--- src/rtl/pattern_detector_pkg.sv ---
// Shared defaults and state encoding for the serial pattern detector.
package pattern_detector_pkg;

  localparam int         PAT_W_DEF           = 4;
  localparam logic [3:0] DEFAULT_PAT_DEF     = 4'b1001;
  localparam int         CNT_W_DEF           = 8;
  localparam bit         OVERLAP_DEFAULT_DEF = 1'b1;

  typedef enum logic [1:0] {
    FILLING = 2'd0,
    ARMED   = 2'd1,
    MATCH   = 2'd2
  } state_t;

endpackage

--- src/rtl/pattern_detector_moore_seq_history.sv ---
// Serial history shift register, fill counter and pattern compare.
// hit is the combinational match condition for the bit being accepted this cycle.
module seq_history
  import pattern_detector_pkg::*;
#(
  parameter int PAT_W = PAT_W_DEF
) (
  input  logic             clk,
  input  logic             reset,
  input  logic             clear,
  input  logic             in,
  input  logic             in_valid,
  input  logic             overlap,
  input  logic [PAT_W-1:0] pattern,
  output logic             hit,
  output logic             full_next
);

  localparam int FW = $clog2(PAT_W + 1);

  logic [PAT_W-1:0] history;
  logic [PAT_W-1:0] history_next;
  logic [FW-1:0]    fill;
  logic [FW-1:0]    fill_next;
  logic             accept;

  always_comb begin
    accept       = in_valid && !clear;
    history_next = {history[PAT_W-2:0], in};
    fill_next    = (fill == FW'(PAT_W)) ? fill : fill + FW'(1);
    full_next    = (fill_next == FW'(PAT_W));
    // Fill gate keeps an all-zero pattern from matching the cleared history.
    hit          = accept && full_next && (history_next == pattern);
  end

  always_ff @(posedge clk) begin
    if (reset || clear) begin
      history <= '0;
      fill    <= '0;
    end else if (accept) begin
      history <= history_next;
      fill    <= (hit && !overlap) ? '0 : fill_next;
    end
  end

endmodule

--- src/rtl/pattern_detector_moore.sv ---
// Moore serial pattern detector: registered one-cycle match flag and a
// saturating match counter, with runtime-loadable pattern and overlap mode.
module pattern_detector_moore
  import pattern_detector_pkg::*;
#(
  parameter int               PAT_W           = PAT_W_DEF,
  parameter logic [PAT_W-1:0] DEFAULT_PAT     = DEFAULT_PAT_DEF,
  parameter bit               OVERLAP_DEFAULT = OVERLAP_DEFAULT_DEF,
  parameter int               CNT_W           = CNT_W_DEF
) (
  input  logic             clk,
  input  logic             reset,
  input  logic             in,
  input  logic             in_valid,
  input  logic             cfg_load,
  input  logic [PAT_W-1:0] cfg_pattern,
  input  logic             cfg_overlap,
  input  logic             cnt_clr,
  output logic             out,
  output logic [CNT_W-1:0] match_count
);

  logic [PAT_W-1:0] pattern;
  logic             overlap;
  logic             hit;
  logic             full_next;
  state_t           state;

  seq_history #(.PAT_W(PAT_W)) u_hist (
    .clk       (clk),
    .reset     (reset),
    .clear     (cfg_load),
    .in        (in),
    .in_valid  (in_valid),
    .overlap   (overlap),
    .pattern   (pattern),
    .hit       (hit),
    .full_next (full_next)
  );

  always_ff @(posedge clk) begin
    if (reset) begin
      pattern <= DEFAULT_PAT;
      overlap <= OVERLAP_DEFAULT;
      state   <= FILLING;
      out     <= 1'b0;
    end else if (cfg_load) begin
      pattern <= cfg_pattern;
      overlap <= cfg_overlap;
      state   <= FILLING;
      out     <= 1'b0;
    end else if (in_valid) begin
      if (hit) begin
        state <= MATCH;
        out   <= 1'b1;
      end else begin
        state <= full_next ? ARMED : FILLING;
        out   <= 1'b0;
      end
    end else begin
      out <= 1'b0;
      // Non-overlap match already cleared the fill, so idle falls back to FILLING.
      if (state == MATCH) state <= overlap ? ARMED : FILLING;
    end
  end

  always_ff @(posedge clk) begin
    if (reset || cnt_clr) begin
      match_count <= '0;
    end else if (hit && (match_count != {CNT_W{1'b1}})) begin
      match_count <= match_count + CNT_W'(1);
    end
  end

endmodule

--- config.mk ---
export PLATFORM = asap7
export DESIGN_NAME = pattern_detector_moore
export DESIGN_NICKNAME = d
export VERILOG_FILES = /design/src/rtl/pattern_detector_pkg.sv /design/src/rtl/pattern_detector_moore_seq_history.sv /design/src/rtl/pattern_detector_moore.sv
export SDC_FILE = /design/constraint.sdc
export NUM_CORES = 1
export LEC_CHECK = 0
export ABC_AREA = 1
export BUFFER_PORTS_ARGS = -buffer_cell BUFx2_ASAP7_75t_R
export CAP_MARGIN = 20
export CORE_ASPECT_RATIO = 1.5
export CORE_UTILIZATION = 61
export CORNER = TC
export CTS_CLUSTER_SIZE = 8
export DETAILED_ROUTE_END_ITERATION = 10
export GPL_TIMING_DRIVEN = 0
export PLACE_DENSITY = 0.84
export SLEW_MARGIN = 20
export SYNTH_ARGS = -nofsm -noshare
export SYNTH_HDL_FRONTEND = slang
export SYNTH_SLANG_ARGS = --single-unit
--- constraint.sdc ---
# times in ps, capacitances in fF
create_clock -name clk -period 376 [get_ports clk]
set_input_delay 37.6 -clock clk [delete_from_list [all_inputs] [get_ports clk]]
set_output_delay 37.6 -clock clk [all_outputs]
set_load 0.5 [all_outputs]
==> results of run 1 <==
==> metal layers <==
| layer | vias up | track usage (%) | wire [um] |
|---|---|---|---|
| M1 | 479 | - | - |
| M2 | 600 | 10.6 | 88 |
| M3 | 33 | 15.4 | 160 |
| M4 | 12 | 1.89 | 11 |
| M5 | 0 | 2.89 | 9 |
| M6 | 0 | 0 | 0 |
| M7 | - | 0 | 0 |
==> worst min-delay path: cells and delay by family <==
kind            cells  cell delay, ps
compound gates      2              20
buf+inv             1              16
==> flip-flops by register name, summed over array words and instances (netlist names) <==
name and count:
overlap 1, u_hist.history 3, match_count 8, out 1, u_hist.fill 3, pattern 4
==> worst paths after layout <==
path / start / end / slack (ps) / cells past startpoint
max: match_count[0] / match_count[4] / 113 / 6
min: cfg_overlap / overlap / 8 / 3
max reg2reg: match_count[0] / match_count[4] / 113 / 6
min reg2reg: overlap / overlap / 51 / 1
==> area by class of cell <==
type / instances / share of cell area, %
Multi-Input combinational cell: 91 / 50.8
Inverter: 25 / 5.77
Buffer: 2 / 1.60
Timing Repair Buffer: 18 / 6.26
Clock buffer: 3 / 1.04
Sequential cell: 20 / 27.8
Tap cell: 48 / 6.68
==> where the power goes <==
| group | switching, mW | total [mW] | leakage [nW] | internal, mW |
|---|---|---|---|---|
| clock | 0.0188 | 0.0272 | 0.205 | 0.00837 |
| sequential | 0.00204 | 0.0662 | 4.42 | 0.0642 |
| combinational | 0.00933 | 0.0178 | 12.3 | 0.00842 |
| total | 0.0302 | 0.111 | 16.9 | 0.0810 |
==> metrics by stage <==
stage / instance area (um2) / hold slack, ps
after global placement: 20.7 / 51.9
after global routing: 21.0 / 4.72
after floorplan: 18.0 / 44.4
after CTS: 21.0 / 7.72
final: 21.0 / 7.64
after detailed placement: 20.7 / 53.0
==> cell usage in the layout, fill, tap and decap left out, types with 2 or more instances in the layout <==
cell      count
NOR2x2        2
INVx1        19
XNOR2x2       2
AO21x1        4
DFFHQNx1     20
AOI21x1      11
OA21x2       11
OAI21x1      10
NAND3x1       4
NOR3x1        2
INVx2         5
XOR2x2       10
BUFx2        22
NOR2x1       13
NAND2x1      16
==> cells in the mapped netlist <==
| cell | n | area share [%] |
|---|---|---|
| NAND2x2 | 1 | 0.81 |
| INVx4 | 1 | 0.49 |
| BUFx12f | 1 | 1.5 |
| AOI211x1 | 1 | 0.97 |
| NAND3x1 | 4 | 3.6 |
| NOR3x2 | 1 | 1.6 |
| INVx1 | 19 | 4.6 |
| XOR2x2 | 10 | 8.9 |
| DFFHQNx1 | 20 | 32 |
| BUFx2 | 1 | 0.40 |
| OAI21x1 | 10 | 6.5 |
| NOR2x1 | 13 | 6.3 |
| XNOR2x2 | 2 | 1.8 |
| AOI21x1 | 11 | 7.1 |
| AOI22x1 | 1 | 0.81 |
| NOR3x1 | 2 | 1.8 |
| OA21x2 | 11 | 6.2 |
| NAND2x1 | 16 | 7.8 |
| NOR2x2 | 2 | 1.6 |
| AND4x2 | 1 | 0.65 |
| OAI22x1 | 1 | 0.81 |
| INVx2 | 5 | 1.6 |
| AO21x1 | 4 | 1.9 |
==> logic make-up after synthesis <==
kind of cell / count (synthesis) / share of synthesized area (%)
xor gates and xnor gates: 12 / 10.7
and+or+nand+nor: 40 / 24.1
AOI/OAI and AO/OA: 39 / 24.3
buffers and inverters: 27 / 8.57
DFF: 20 / 32.3
==> what timing repair did <==
action,CTS,global route
hold endpoints to repair,3,0
gates resized for setup,0,0
hold buffers,1,0
setup buffers,0,0
==> impl_metrics.prom, run 1 <==
# TYPE chip_impl_metric gauge
chip_impl_info{name="status",value="finished clean"} 1
chip_impl_metric{name="io_pins",unit=""} 20
chip_impl_metric{name="total_global_route_track_usage",unit="%"} 6.46
chip_impl_info{name="critical_path.endpoint_type",value="flip-flop"} 1
chip_impl_info{name="min_path_type",value="input pin to flip-flop"} 1
chip_impl_metric{name="utilization",unit="%"} 74.0
chip_impl_info{name="cp_slowest_cell",value="DFFHQNx1"} 1
chip_impl_metric{name="crit_path_max_fanout",unit=""} 7
chip_impl_metric{name="synth_area_per_cell",unit="um2"} 0.131
chip_impl_metric{name="globalplace.congestion",unit=""} 0.500
chip_impl_metric{name="setup_violations",unit=""} 0
chip_impl_metric{name="drt_drc_violations_left",unit=""} 0
chip_impl_metric{name="first_iter_violations",unit=""} 27
chip_impl_metric{name="post_syn_nets",unit=""} 149
chip_impl_metric{name="timing.max_slew.rel_slack",unit="%"} 81.8
chip_impl_metric{name="cp.arrival",unit="ps"} 296
chip_impl_metric{name="clock_path_buffers",unit=""} 2
chip_impl_info{name="start_kind",value="flip-flop"} 1
chip_impl_metric{name="via_count_of_the_first_global_routing_pass",unit=""} 1153
chip_impl_metric{name="wl",unit="um"} 270
chip_impl_metric{name="die_h",unit="um"} 8.66
chip_impl_metric{name="die_outline_width",unit="um"} 6.44
chip_impl_metric{name="hpwl_detailed",unit="um"} 233
chip_impl_metric{name="die_area",unit="um2"} 55.8
chip_impl_metric{name="clkSlewWorstSetupHoldPaths",unit="ps"} 34
chip_impl_metric{name="drt-pass1-iter-count",unit=""} 2
chip_impl_metric{name="via_cell_ratio",unit=""} 5.43
chip_impl_metric{name="synthesis.instances",unit=""} 138
chip_impl_metric{name="final_worst_slack",unit="ps"} 113
chip_impl_metric{name="cpPeakStageDelay",unit="ps"} 78
chip_impl_metric{name="worst-path-buf-inv",unit=""} 0
chip_impl_metric{name="totalPowerFinal",unit="uW"} 111
chip_impl_metric{name="design.core.area",unit="um2"} 28.3
chip_impl_metric{name="vias",unit=""} 1124
chip_impl_metric{name="setup_total_negative_slack",unit="ps"} 0
chip_impl_metric{name="floorplan.initialDensity",unit="%"} 63.6
chip_impl_metric{name="sequential_cell_area",unit="um2"} 5.83
chip_impl_metric{name="fillerInstances",unit=""} 160
chip_impl_metric{name="synthToLayoutAreaGrowth",unit="%"} 16.3
chip_impl_metric{name="synth_warnings",unit=""} 1
chip_impl_info{name="rsz0062_at_grt",value="false"} 1
chip_impl_info{name="timing_worst_setup_path_type",value="flip-flop to flip-flop"} 1
chip_impl_metric{name="global_route_wire_length_before_repair",unit="um"} 463
chip_impl_metric{name="number_of_standard_cells_in_the_layout_taps_in_and_fillers_out",unit=""} 207
chip_impl_metric{name="worst_slew_pin_slew",unit="ps"} 58.2
chip_impl_info{name="tritoncts",value="done"} 1
chip_impl_metric{name="power.static_leakage",unit="nW"} 16.9
chip_impl_metric{name="report.final.hold_viol_count",unit=""} 0
chip_impl_metric{name="drtAntennaViolNets",unit=""} 0
chip_impl_metric{name="drive_above_1_share",unit="%"} 35.8
chip_impl_metric{name="placed_cells_incl_taps",unit=""} 203
chip_impl_metric{name="wl_per_cell",unit="um"} 1.30
chip_impl_metric{name="detailedPlace.worstSlack",unit="ps"} 111
chip_impl_metric{name="tritoncts.num_buffers",unit=""} 3
chip_impl_metric{name="cap_violations",unit=""} 0
chip_impl_metric{name="timing.fmax",unit="MHz"} 3800
chip_impl_metric{name="seq_area_frac_synth",unit="%"} 32.3
chip_impl_metric{name="power_per_cell_area",unit="mW/mm2"} 5300
chip_impl_metric{name="clkLatencyLatePin",unit="ps"} 47
chip_impl_metric{name="nNetsFinal",unit=""} 172
chip_impl_metric{name="grt_start_max_net_pins",unit=""} 11
chip_impl_metric{name="worst_ep_required_time",unit="ps"} 409
chip_impl_metric{name="yosysUniqueCellTypes",unit=""} 23
chip_impl_metric{name="area_of_the_multi_input_gates",unit="um2"} 10.7
chip_impl_metric{name="core.rowCount",unit=""} 24
chip_impl_info{name="cp_top_family",value="simple AND/OR/NAND/NOR gates"} 1
chip_impl_metric{name="globalRouteOverflowTotal",unit=""} 0
chip_impl_metric{name="place.port_buffers",unit=""} 17
chip_impl_metric{name="cts.sink_count",unit=""} 20
chip_impl_metric{name="synth.cell_area",unit="um2"} 18.0
chip_impl_info{name="timing.critical_path.cells",value="NOR3x1 > NAND3x1 > NOR3x2 > NOR2x2 > NAND2x1 > AOI21x1"} 1
chip_impl_metric{name="final_period_minus_worst_setup_slack",unit="ps"} 263
chip_impl_metric{name="antennaDiodeCount",unit=""} 0
chip_impl_metric{name="ir_worst_vdd",unit="mV"} 1.69
chip_impl_metric{name="timing_max_transition_violations_final",unit=""} 0
chip_impl_metric{name="final.period_utilization",unit="%"} 70.0
chip_impl_info{name="clock-root-buffer",value="BUFx2"} 1
chip_impl_metric{name="fin_skew",unit="ps"} 4.29
chip_impl_metric{name="cts-htree-levels",unit=""} 1
chip_impl_metric{name="ys_seq_elements",unit=""} 20
Power figures use the tool's default switching activity.
==> inputs of run 2 (changes only) <==
--- a/config.mk
+++ b/config.mk
@@ -9,12 +9,12 @@
 export BUFFER_PORTS_ARGS = -buffer_cell BUFx2_ASAP7_75t_R
 export CAP_MARGIN = 20
 export CORE_ASPECT_RATIO = 1.5
-export CORE_UTILIZATION = 61
+export CORE_UTILIZATION = 51
 export CORNER = TC
 export CTS_CLUSTER_SIZE = 8
 export DETAILED_ROUTE_END_ITERATION = 10
 export GPL_TIMING_DRIVEN = 0
-export PLACE_DENSITY = 0.84
+export PLACE_DENSITY = 0.76
 export SLEW_MARGIN = 20
 export SYNTH_ARGS = -nofsm -noshare
 export SYNTH_HDL_FRONTEND = slang
==> constraint.sdc (replaced) <==
# times in ps, capacitances in fF
create_clock -name clk -period 240 [get_ports clk]
set_input_delay 24 -clock clk [delete_from_list [all_inputs] [get_ports clk]]
set_output_delay 24 -clock clk [all_outputs]
set_load 0.5 [all_outputs]
==> run 2 against run 1 <==
- the run now ends with negative setup slack unresolved
- global-route usage is 0.53 points lower
- worst hold slack got worse by 4.2 ps
- first-iteration DRC count is 56% lower
- highest routed layer unchanged
- wire length is 7.4% higher
==> impl_metrics.prom, run 2 (synthesis results as in run 1) <==
# TYPE chip_impl_metric gauge
chip_impl_metric{name="drt_drc_violations_left",unit=""} 0
chip_impl_metric{name="fin_skew",unit="ps"} 4.31
chip_impl_metric{name="vias",unit=""} 1195
chip_impl_info{name="cp_top_family",value="simple AND/OR/NAND/NOR gates"} 1
chip_impl_metric{name="cp.arrival",unit="ps"} 286
chip_impl_info{name="min_path_type",value="input pin to flip-flop"} 1
chip_impl_metric{name="place.port_buffers",unit=""} 17
chip_impl_metric{name="cpPeakStageDelay",unit="ps"} 79
chip_impl_metric{name="nNetsFinal",unit=""} 190
chip_impl_info{name="final_common_cell",value="BUFx2"} 1
chip_impl_metric{name="clock_path_buffers",unit=""} 2
chip_impl_metric{name="cts-htree-levels",unit=""} 1
chip_impl_metric{name="first_iter_violations",unit=""} 12
chip_impl_info{name="violated_checks",value="negative setup slack"} 1
chip_impl_info{name="critical_path.reg2reg.startpoint",value="u_hist.fill[0]"} 1
chip_impl_metric{name="power.static_leakage",unit="nW"} 19.9
chip_impl_metric{name="timing.fmax",unit="MHz"} 4150
chip_impl_metric{name="total_global_route_track_usage",unit="%"} 5.93
chip_impl_metric{name="core.rowCount",unit=""} 26
chip_impl_metric{name="largest_register_ffs",unit=""} 8
chip_impl_metric{name="worst_ep_required_time",unit="ps"} 284
chip_impl_metric{name="die_outline_width",unit="um"} 6.86
chip_impl_metric{name="via_count_of_the_first_global_routing_pass",unit=""} 1279
chip_impl_metric{name="final_period_minus_worst_setup_slack",unit="ps"} 241
chip_impl_metric{name="wl",unit="um"} 290
chip_impl_info{name="reg.largest.list",value="match_count: 8 flops, pattern: 4 flops"} 1
chip_impl_metric{name="design.core.area",unit="um2"} 33.7
chip_impl_metric{name="report.final.hold_viol_count",unit=""} 0
chip_impl_metric{name="final_worst_slack",unit="ps"} -1.22
chip_impl_info{name="rsz0062_at_grt",value="true"} 1
chip_impl_metric{name="timing_max_transition_violations_final",unit=""} 0
chip_impl_metric{name="die_h",unit="um"} 9.28
chip_impl_metric{name="ir_worst_vdd",unit="mV"} 3.85
chip_impl_metric{name="tritoncts.num_buffers",unit=""} 3
chip_impl_metric{name="grt_start_max_net_pins",unit=""} 12
chip_impl_metric{name="totalPowerFinal",unit="uW"} 186
chip_impl_metric{name="floorplan.initialDensity",unit="%"} 53.5
chip_impl_info{name="final_cell_mix",value="BUFx2, INVx1, DFFHQNx1"} 1
chip_impl_metric{name="timing.hold.ws",unit="ps"} 3.46
chip_impl_metric{name="synthToLayoutAreaGrowth",unit="%"} 26.1
chip_impl_metric{name="worst_slew_pin_slew",unit="ps"} 56.3
chip_impl_metric{name="worst-path-buf-inv",unit=""} 0
chip_impl_info{name="worstHoldStart",value="cfg_load"} 1
chip_impl_info{name="cp_slowest_cell",value="DFFHQNx2"} 1
chip_impl_metric{name="globalplace.congestion",unit=""} 0.507
chip_impl_metric{name="drtAntennaViolNets",unit=""} 0
chip_impl_info{name="clock-root-buffer",value="BUFx2"} 1
chip_impl_info{name="critical_path.endpoint_type",value="flip-flop"} 1
chip_impl_metric{name="global_route_wire_length_before_repair",unit="um"} 505
chip_impl_metric{name="clkSlewWorstSetupHoldPaths",unit="ps"} 36
chip_impl_metric{name="clkLatencyLatePin",unit="ps"} 47
chip_impl_metric{name="setup_violations",unit=""} 1
chip_impl_info{name="status",value="finished with violations"} 1
chip_impl_metric{name="timing.max_slew.rel_slack",unit="%"} 82.4
chip_impl_info{name="worst_setup_path_startpoint",value="u_hist.fill[0]"} 1
chip_impl_info{name="timing_worst_setup_path_type",value="flip-flop to flip-flop"} 1
chip_impl_metric{name="cap_violations",unit=""} 0
chip_impl_metric{name="via_cell_ratio",unit=""} 5.20
chip_impl_metric{name="fillerInstances",unit=""} 187
chip_impl_metric{name="final.period_utilization",unit="%"} 101
chip_impl_metric{name="globalRouteOverflowTotal",unit=""} 0
chip_impl_metric{name="hpwl_detailed",unit="um"} 237
chip_impl_info{name="timing.critical_path.cells",value="XOR2x2 > NOR2x1 > NAND2x1 > NOR2x1 > NAND2x1 > NOR2x1 > NAND2x1 > AOI21x1"} 1
chip_impl_metric{name="die_area",unit="um2"} 63.6
chip_impl_metric{name="antennaDiodeCount",unit=""} 0
chip_impl_metric{name="crit_path_max_fanout",unit=""} 5
chip_impl_info{name="largest_register",value="match_count"} 1
chip_impl_info{name="tritoncts",value="done"} 1
chip_impl_metric{name="io_pins",unit=""} 20
chip_impl_metric{name="power_per_cell_area",unit="mW/mm2"} 8170
chip_impl_info{name="start_kind",value="flip-flop"} 1
chip_impl_metric{name="drt-pass1-iter-count",unit=""} 2
chip_impl_metric{name="wl_per_cell",unit="um"} 1.26
chip_impl_metric{name="drive_above_1_share",unit="%"} 43.8
chip_impl_metric{name="cts.sink_count",unit=""} 20
run 2: final timing paths:
check | endpoint | cells after the start | slack (ps)
worst min register to register | pattern[0] | 1 | 55
worst max register to register | match_count[7] | 8 | -1
worst max-delay path | match_count[7] | 8 | -1
worst min-delay path | pattern[0] | 3 | 3
run 2: stage by stage:
step | utilization [%] | instance area, um2 | instances | TNS [ps] | worst slack, ps
6_report | 67.4 | 22.7 | 230 | -1.22 | -1.22
2_1_floorplan | - | 18.0 | 138 | -23.5 | -3.92
4_1_cts | 66.6 | 22.5 | 227 | -2.33 | -0.795
3_5_place_dp | 61.6 | 20.8 | 207 | -172 | -28.5
3_3_place_gp | 61.6 | 20.8 | 207 | -126 | -21.5
5_1_grt | 67.4 | 22.7 | 230 | -76.6 | -11.8
run 2: repair_timing:
item                                    CTS  global route
endpoints found under the setup margin    8             9
setup buffers                             8             2
pin swaps                                10             9
hold endpoints to repair                  7             1
resized for setup                         1             1
hold buffers                              8             1
run 2: area by class of cell:
cell class	instances	area, um2	share of cell area [%]
flip-flops and latches	20	5.86	25.8
repair buffers	36	2.83	12.4
plain buffers	2	0.335	1.47
inverters	25	1.21	5.32
multi-input cells	91	10.7	46.9
well taps	52	1.52	6.67
clock buffers	4	0.335	1.47
run 2: report_power, final:
group          switching (mW)  leakage, nW  total [mW]  internal (mW)
Sequential            0.00324         4.53       0.104          0.101
Combinational          0.0152         15.1      0.0306         0.0154
Clock                  0.0309        0.341      0.0515         0.0205
run 2: worst reg2reg max path: cells and delay by family (launching register included):
kind / cells / stage delay, ps
AO/OA/AOI/OAI: 1 / 11
XOR/XNOR: 1 / 42
flip-flops: 1 / 79
AND/OR/NAND/NOR: 6 / 107
run 2: per-layer routing:
layer	wire [um]	global-route usage, %	vias to the layer above
M2	100	9.90	630
M4	10	1.72	12
M1	-	-	516
M5	9	1.93	0
M7	0	0	-
M3	170	14.6	37
M6	0	0	0
==> inputs of run 3 (changes only) <==
--- a/config.mk
+++ b/config.mk
@@ -5,16 +5,17 @@
 export SDC_FILE = /design/constraint.sdc
 export NUM_CORES = 1
 export LEC_CHECK = 0
-export ABC_AREA = 1
+export ABC_AREA = 0
 export BUFFER_PORTS_ARGS = -buffer_cell BUFx2_ASAP7_75t_R
 export CAP_MARGIN = 20
 export CORE_ASPECT_RATIO = 1.5
-export CORE_UTILIZATION = 51
+export CORE_UTILIZATION = 50
 export CORNER = TC
+export CTS_CLUSTER_DIAMETER = 30
 export CTS_CLUSTER_SIZE = 8
 export DETAILED_ROUTE_END_ITERATION = 10
 export GPL_TIMING_DRIVEN = 0
-export PLACE_DENSITY = 0.76
+export PLACE_DENSITY = 0.75
 export SLEW_MARGIN = 20
 export SYNTH_ARGS = -nofsm -noshare
 export SYNTH_HDL_FRONTEND = slang
==> run 3 against run 2 <==
- the flow still finishes with violations (negative setup slack)
- total power down 12%
- area after synthesis shrank 19%
- clock skew is 0.52 ps lower
- first-iteration DRC count rose by 50%
- synthesized cell count is 14% lower
- maximum frequency shrank 4.7%
- critical path type unchanged
==> impl_metrics.prom, run 3 <==
# TYPE chip_impl_metric gauge
chip_impl_info{name="status",value="finished with violations"} 1
chip_impl_info{name="violated_checks",value="negative setup slack"} 1
chip_impl_metric{name="via_count_of_the_first_global_routing_pass",unit=""} 1132
chip_impl_metric{name="core.rowCount",unit=""} 24
chip_impl_metric{name="power_per_cell_area",unit="mW/mm2"} 8830
chip_impl_metric{name="area_of_the_multi_input_gates",unit="um2"} 7.92
chip_impl_metric{name="post-route-cell-area",unit="um2"} 18.6
chip_impl_metric{name="hpwl_detailed",unit="um"} 196
chip_impl_metric{name="timing.fmax",unit="MHz"} 3950
chip_impl_metric{name="largest_register_ffs",unit=""} 8
chip_impl_metric{name="wl_per_cell",unit="um"} 1.30
chip_impl_metric{name="worst_ep_required_time",unit="ps"} 275
chip_impl_metric{name="utilization",unit="%"} 65.5
chip_impl_metric{name="ir_worst_vdd",unit="mV"} 2.63
chip_impl_info{name="start_kind",value="flip-flop"} 1
chip_impl_info{name="reg.largest.list",value="match_count: 8 flops, pattern: 4 flops"} 1
chip_impl_info{name="synthTopCellsByArea",value="DFFHQNx1, NAND2x1, AND3x1"} 1
chip_impl_info{name="clock-root-buffer",value="BUFx2"} 1
chip_impl_metric{name="ys_seq_elements",unit=""} 20
chip_impl_metric{name="synthToLayoutAreaGrowth",unit="%"} 26.4
chip_impl_metric{name="final_period_minus_worst_setup_slack",unit="ps"} 253
chip_impl_metric{name="cts_repair_resize_count",unit=""} 0
chip_impl_info{name="postSynth.topFlopCell",value="DFFHQNx1"} 1
chip_impl_metric{name="cap_violations",unit=""} 0
chip_impl_metric{name="globalRouteOverflowTotal",unit=""} 0
chip_impl_metric{name="floorplan.initialDensity",unit="%"} 51.9
chip_impl_metric{name="postSynth.asyncResetShare",unit="%"} 0
chip_impl_metric{name="synthesis.instances",unit=""} 119
chip_impl_info{name="timing_worst_setup_path_type",value="flip-flop to flip-flop"} 1
chip_impl_metric{name="number_of_standard_cells_in_the_layout_taps_in_and_fillers_out",unit=""} 196
chip_impl_metric{name="r2r.worst_path.cells",unit=""} 6
chip_impl_metric{name="timing.max_slew.rel_slack",unit="%"} 82.1
chip_impl_metric{name="synth_area_per_cell",unit="um2"} 0.124
chip_impl_metric{name="totalPowerFinal",unit="uW"} 164
chip_impl_metric{name="wl",unit="um"} 255
chip_impl_metric{name="worst-path-buf-inv",unit=""} 1
chip_impl_metric{name="clkLatencyLatePin",unit="ps"} 46
chip_impl_metric{name="vias",unit=""} 1083
chip_impl_info{name="final_cell_mix",value="BUFx2, DFFHQNx1, INVx1"} 1
chip_impl_metric{name="antennaDiodeCount",unit=""} 0
chip_impl_metric{name="drive_above_1_share",unit="%"} 39.2
chip_impl_metric{name="io_pins",unit=""} 20
chip_impl_metric{name="post-synth-top-area-fraction",unit="%"} 39.7
chip_impl_metric{name="cts-htree-levels",unit=""} 1
chip_impl_metric{name="global_route_wire_length_before_repair",unit="um"} 459
chip_impl_metric{name="first_iter_violations",unit=""} 18
chip_impl_metric{name="placed_area",unit="um2"} 17.6
chip_impl_metric{name="tritoncts.num_buffers",unit=""} 3
chip_impl_metric{name="synth_warnings",unit=""} 1
chip_impl_metric{name="cts.sink_count",unit=""} 20
chip_impl_metric{name="clkSlewWorstSetupHoldPaths",unit="ps"} 32
chip_impl_metric{name="die_area",unit="um2"} 55.5
chip_impl_metric{name="path_depth",unit=""} 6
chip_impl_info{name="synth_commonest_cells",value="DFFHQNx1, INVx1, NAND2x1, AND3x1, AO21x1"} 1
chip_impl_metric{name="total_global_route_track_usage",unit="%"} 6.21
chip_impl_metric{name="setup_violations",unit=""} 8
chip_impl_info{name="post-synth-top-count-cell",value="DFFHQNx1"} 1
chip_impl_metric{name="nNetsFinal",unit=""} 161
chip_impl_metric{name="placed_cells_incl_taps",unit=""} 185
chip_impl_metric{name="drt_drc_violations_left",unit=""} 0
chip_impl_metric{name="crit_path_max_fanout",unit=""} 5
chip_impl_metric{name="clock_path_buffers",unit=""} 2
chip_impl_metric{name="design.core.area",unit="um2"} 28.3
chip_impl_metric{name="die_h",unit="um"} 8.64
chip_impl_metric{name="final.period_utilization",unit="%"} 105
chip_impl_metric{name="drtAntennaViolNets",unit=""} 0
chip_impl_metric{name="worst_slew_pin_slew",unit="ps"} 57.1
chip_impl_info{name="post-synth-top-area-cell",value="DFFHQNx1"} 1
chip_impl_metric{name="cp.arrival",unit="ps"} 288
chip_impl_metric{name="post_syn_nets",unit=""} 130
chip_impl_metric{name="report.final.hold_viol_count",unit=""} 0
chip_impl_info{name="final_common_cell",value="BUFx2"} 1
chip_impl_metric{name="final_worst_slack",unit="ps"} -13.1
chip_impl_metric{name="via_cell_ratio",unit=""} 5.53
chip_impl_metric{name="synth.cell_area",unit="um2"} 14.7
chip_impl_metric{name="cpPeakStageDelay",unit="ps"} 70
chip_impl_metric{name="sequential_cell_area",unit="um2"} 5.83
chip_impl_metric{name="timing.hold.ws",unit="ps"} 1.19
chip_impl_metric{name="min_path_cells",unit=""} 2
chip_impl_metric{name="seq_area_frac_synth",unit="%"} 39.7
chip_impl_metric{name="die_outline_width",unit="um"} 6.43
chip_impl_metric{name="yosysUniqueCellTypes",unit=""} 25
chip_impl_metric{name="drt-pass1-iter-count",unit=""} 3
chip_impl_info{name="critical_path.endpoint_type",value="flip-flop"} 1
chip_impl_info{name="timing.critical_path.cells",value="XNOR2x2 > AND3x1 > AND4x2 > BUFx3 > AO21x1 > AND3x2"} 1
chip_impl_info{name="cp_slowest_cell",value="DFFHQNx1"} 1
chip_impl_info{name="tritoncts",value="done"} 1
chip_impl_metric{name="globalplace.congestion",unit=""} 0.489
chip_impl_metric{name="timing_max_transition_violations_final",unit=""} 0
chip_impl_info{name="largest_register",value="match_count"} 1
chip_impl_info{name="min_path_type",value="input pin to flip-flop"} 1
chip_impl_metric{name="fillerInstances",unit=""} 163
chip_impl_info{name="rsz0062_at_grt",value="true"} 1
chip_impl_info{name="cp_top_family",value="simple AND/OR/NAND/NOR gates"} 1
chip_impl_metric{name="place.port_buffers",unit=""} 18
chip_impl_metric{name="fin_skew",unit="ps"} 3.79
chip_impl_metric{name="grt_start_max_net_pins",unit=""} 11
chip_impl_metric{name="power.static_leakage",unit="nW"} 16.7
run 3: worst paths after layout:
kind / start / to / slack [ps]
setup reg to reg: u_hist.fill[0] / match_count[3] / -13
setup / recovery: u_hist.fill[0] / match_count[3] / -13
hold / removal: in_valid / out / 1
hold reg to reg: overlap / u_hist.fill[2] / 68
run 3: worst register-to-register path, stage delays in order (launching register included):
cell and delay [ps]:
DFFHQNx1 70, XNOR2x2 36, AND3x1 27, AND4x2 39
BUFx3 24, AO21x1 19, AND3x2 27
run 3: per-stage QoR:
step / setup TNS [ps] / setup WS [ps]
after CTS: -71.3 / -11.3
after detailed placement: -129 / -30.1
after floorplan: -46.8 / -17.5
after global placement: -126 / -30.3
after global routing: -131 / -19.4
final: -77.6 / -13.1
run 3: cell families after synthesis:
group,Yosys count,synth area share [%]
flip-flops,20,39.7
buffers and inverters,22,7.64
AND/OR/NAND/NOR,50,31.4
XOR/XNOR,6,6.55
AO/OA/AOI/OAI,21,14.7
run 3: per-layer routing:
layer / wire length (um) / vias up / GRT usage (%) / part of all wire [%]
M7: 0 / - / 0 / 0
M6: 0 / 0 / 0 / 0
M5: 8 / 0 / 2.22 / 3.1
M4: 15 / 10 / 2.34 / 5.9
M3: 141 / 37 / 13.6 / 55
M2: 90 / 576 / 11.6 / 35
M1: - / 460 / - / -
run 3: layout make-up:
cell class	count	share of cell area, %
Buffer	4	1.96
Clock buffer	3	1.18
Inverter	18	4.24
Multi-Input combinational cell	77	42.6
Sequential cell	20	31.4
Tap cell	48	7.54
Timing Repair Buffer	26	11.1
run 3: repair_timing:
item                                    4_1_cts  5_1_grt
setup buffers                                 7        0
endpoints found under the hold margin         0        3
pin swaps                                     8        2
hold buffers                                  0        1
endpoints found under the setup margin        9        8
run 3: where the power goes:
| part | internal (mW) | switching (mW) |
|---|---|---|
| logic | 0.0108 | 0.00860 |
| registers | 0.100 | 0.00214 |
| clock network | 0.0131 | 0.0290 |
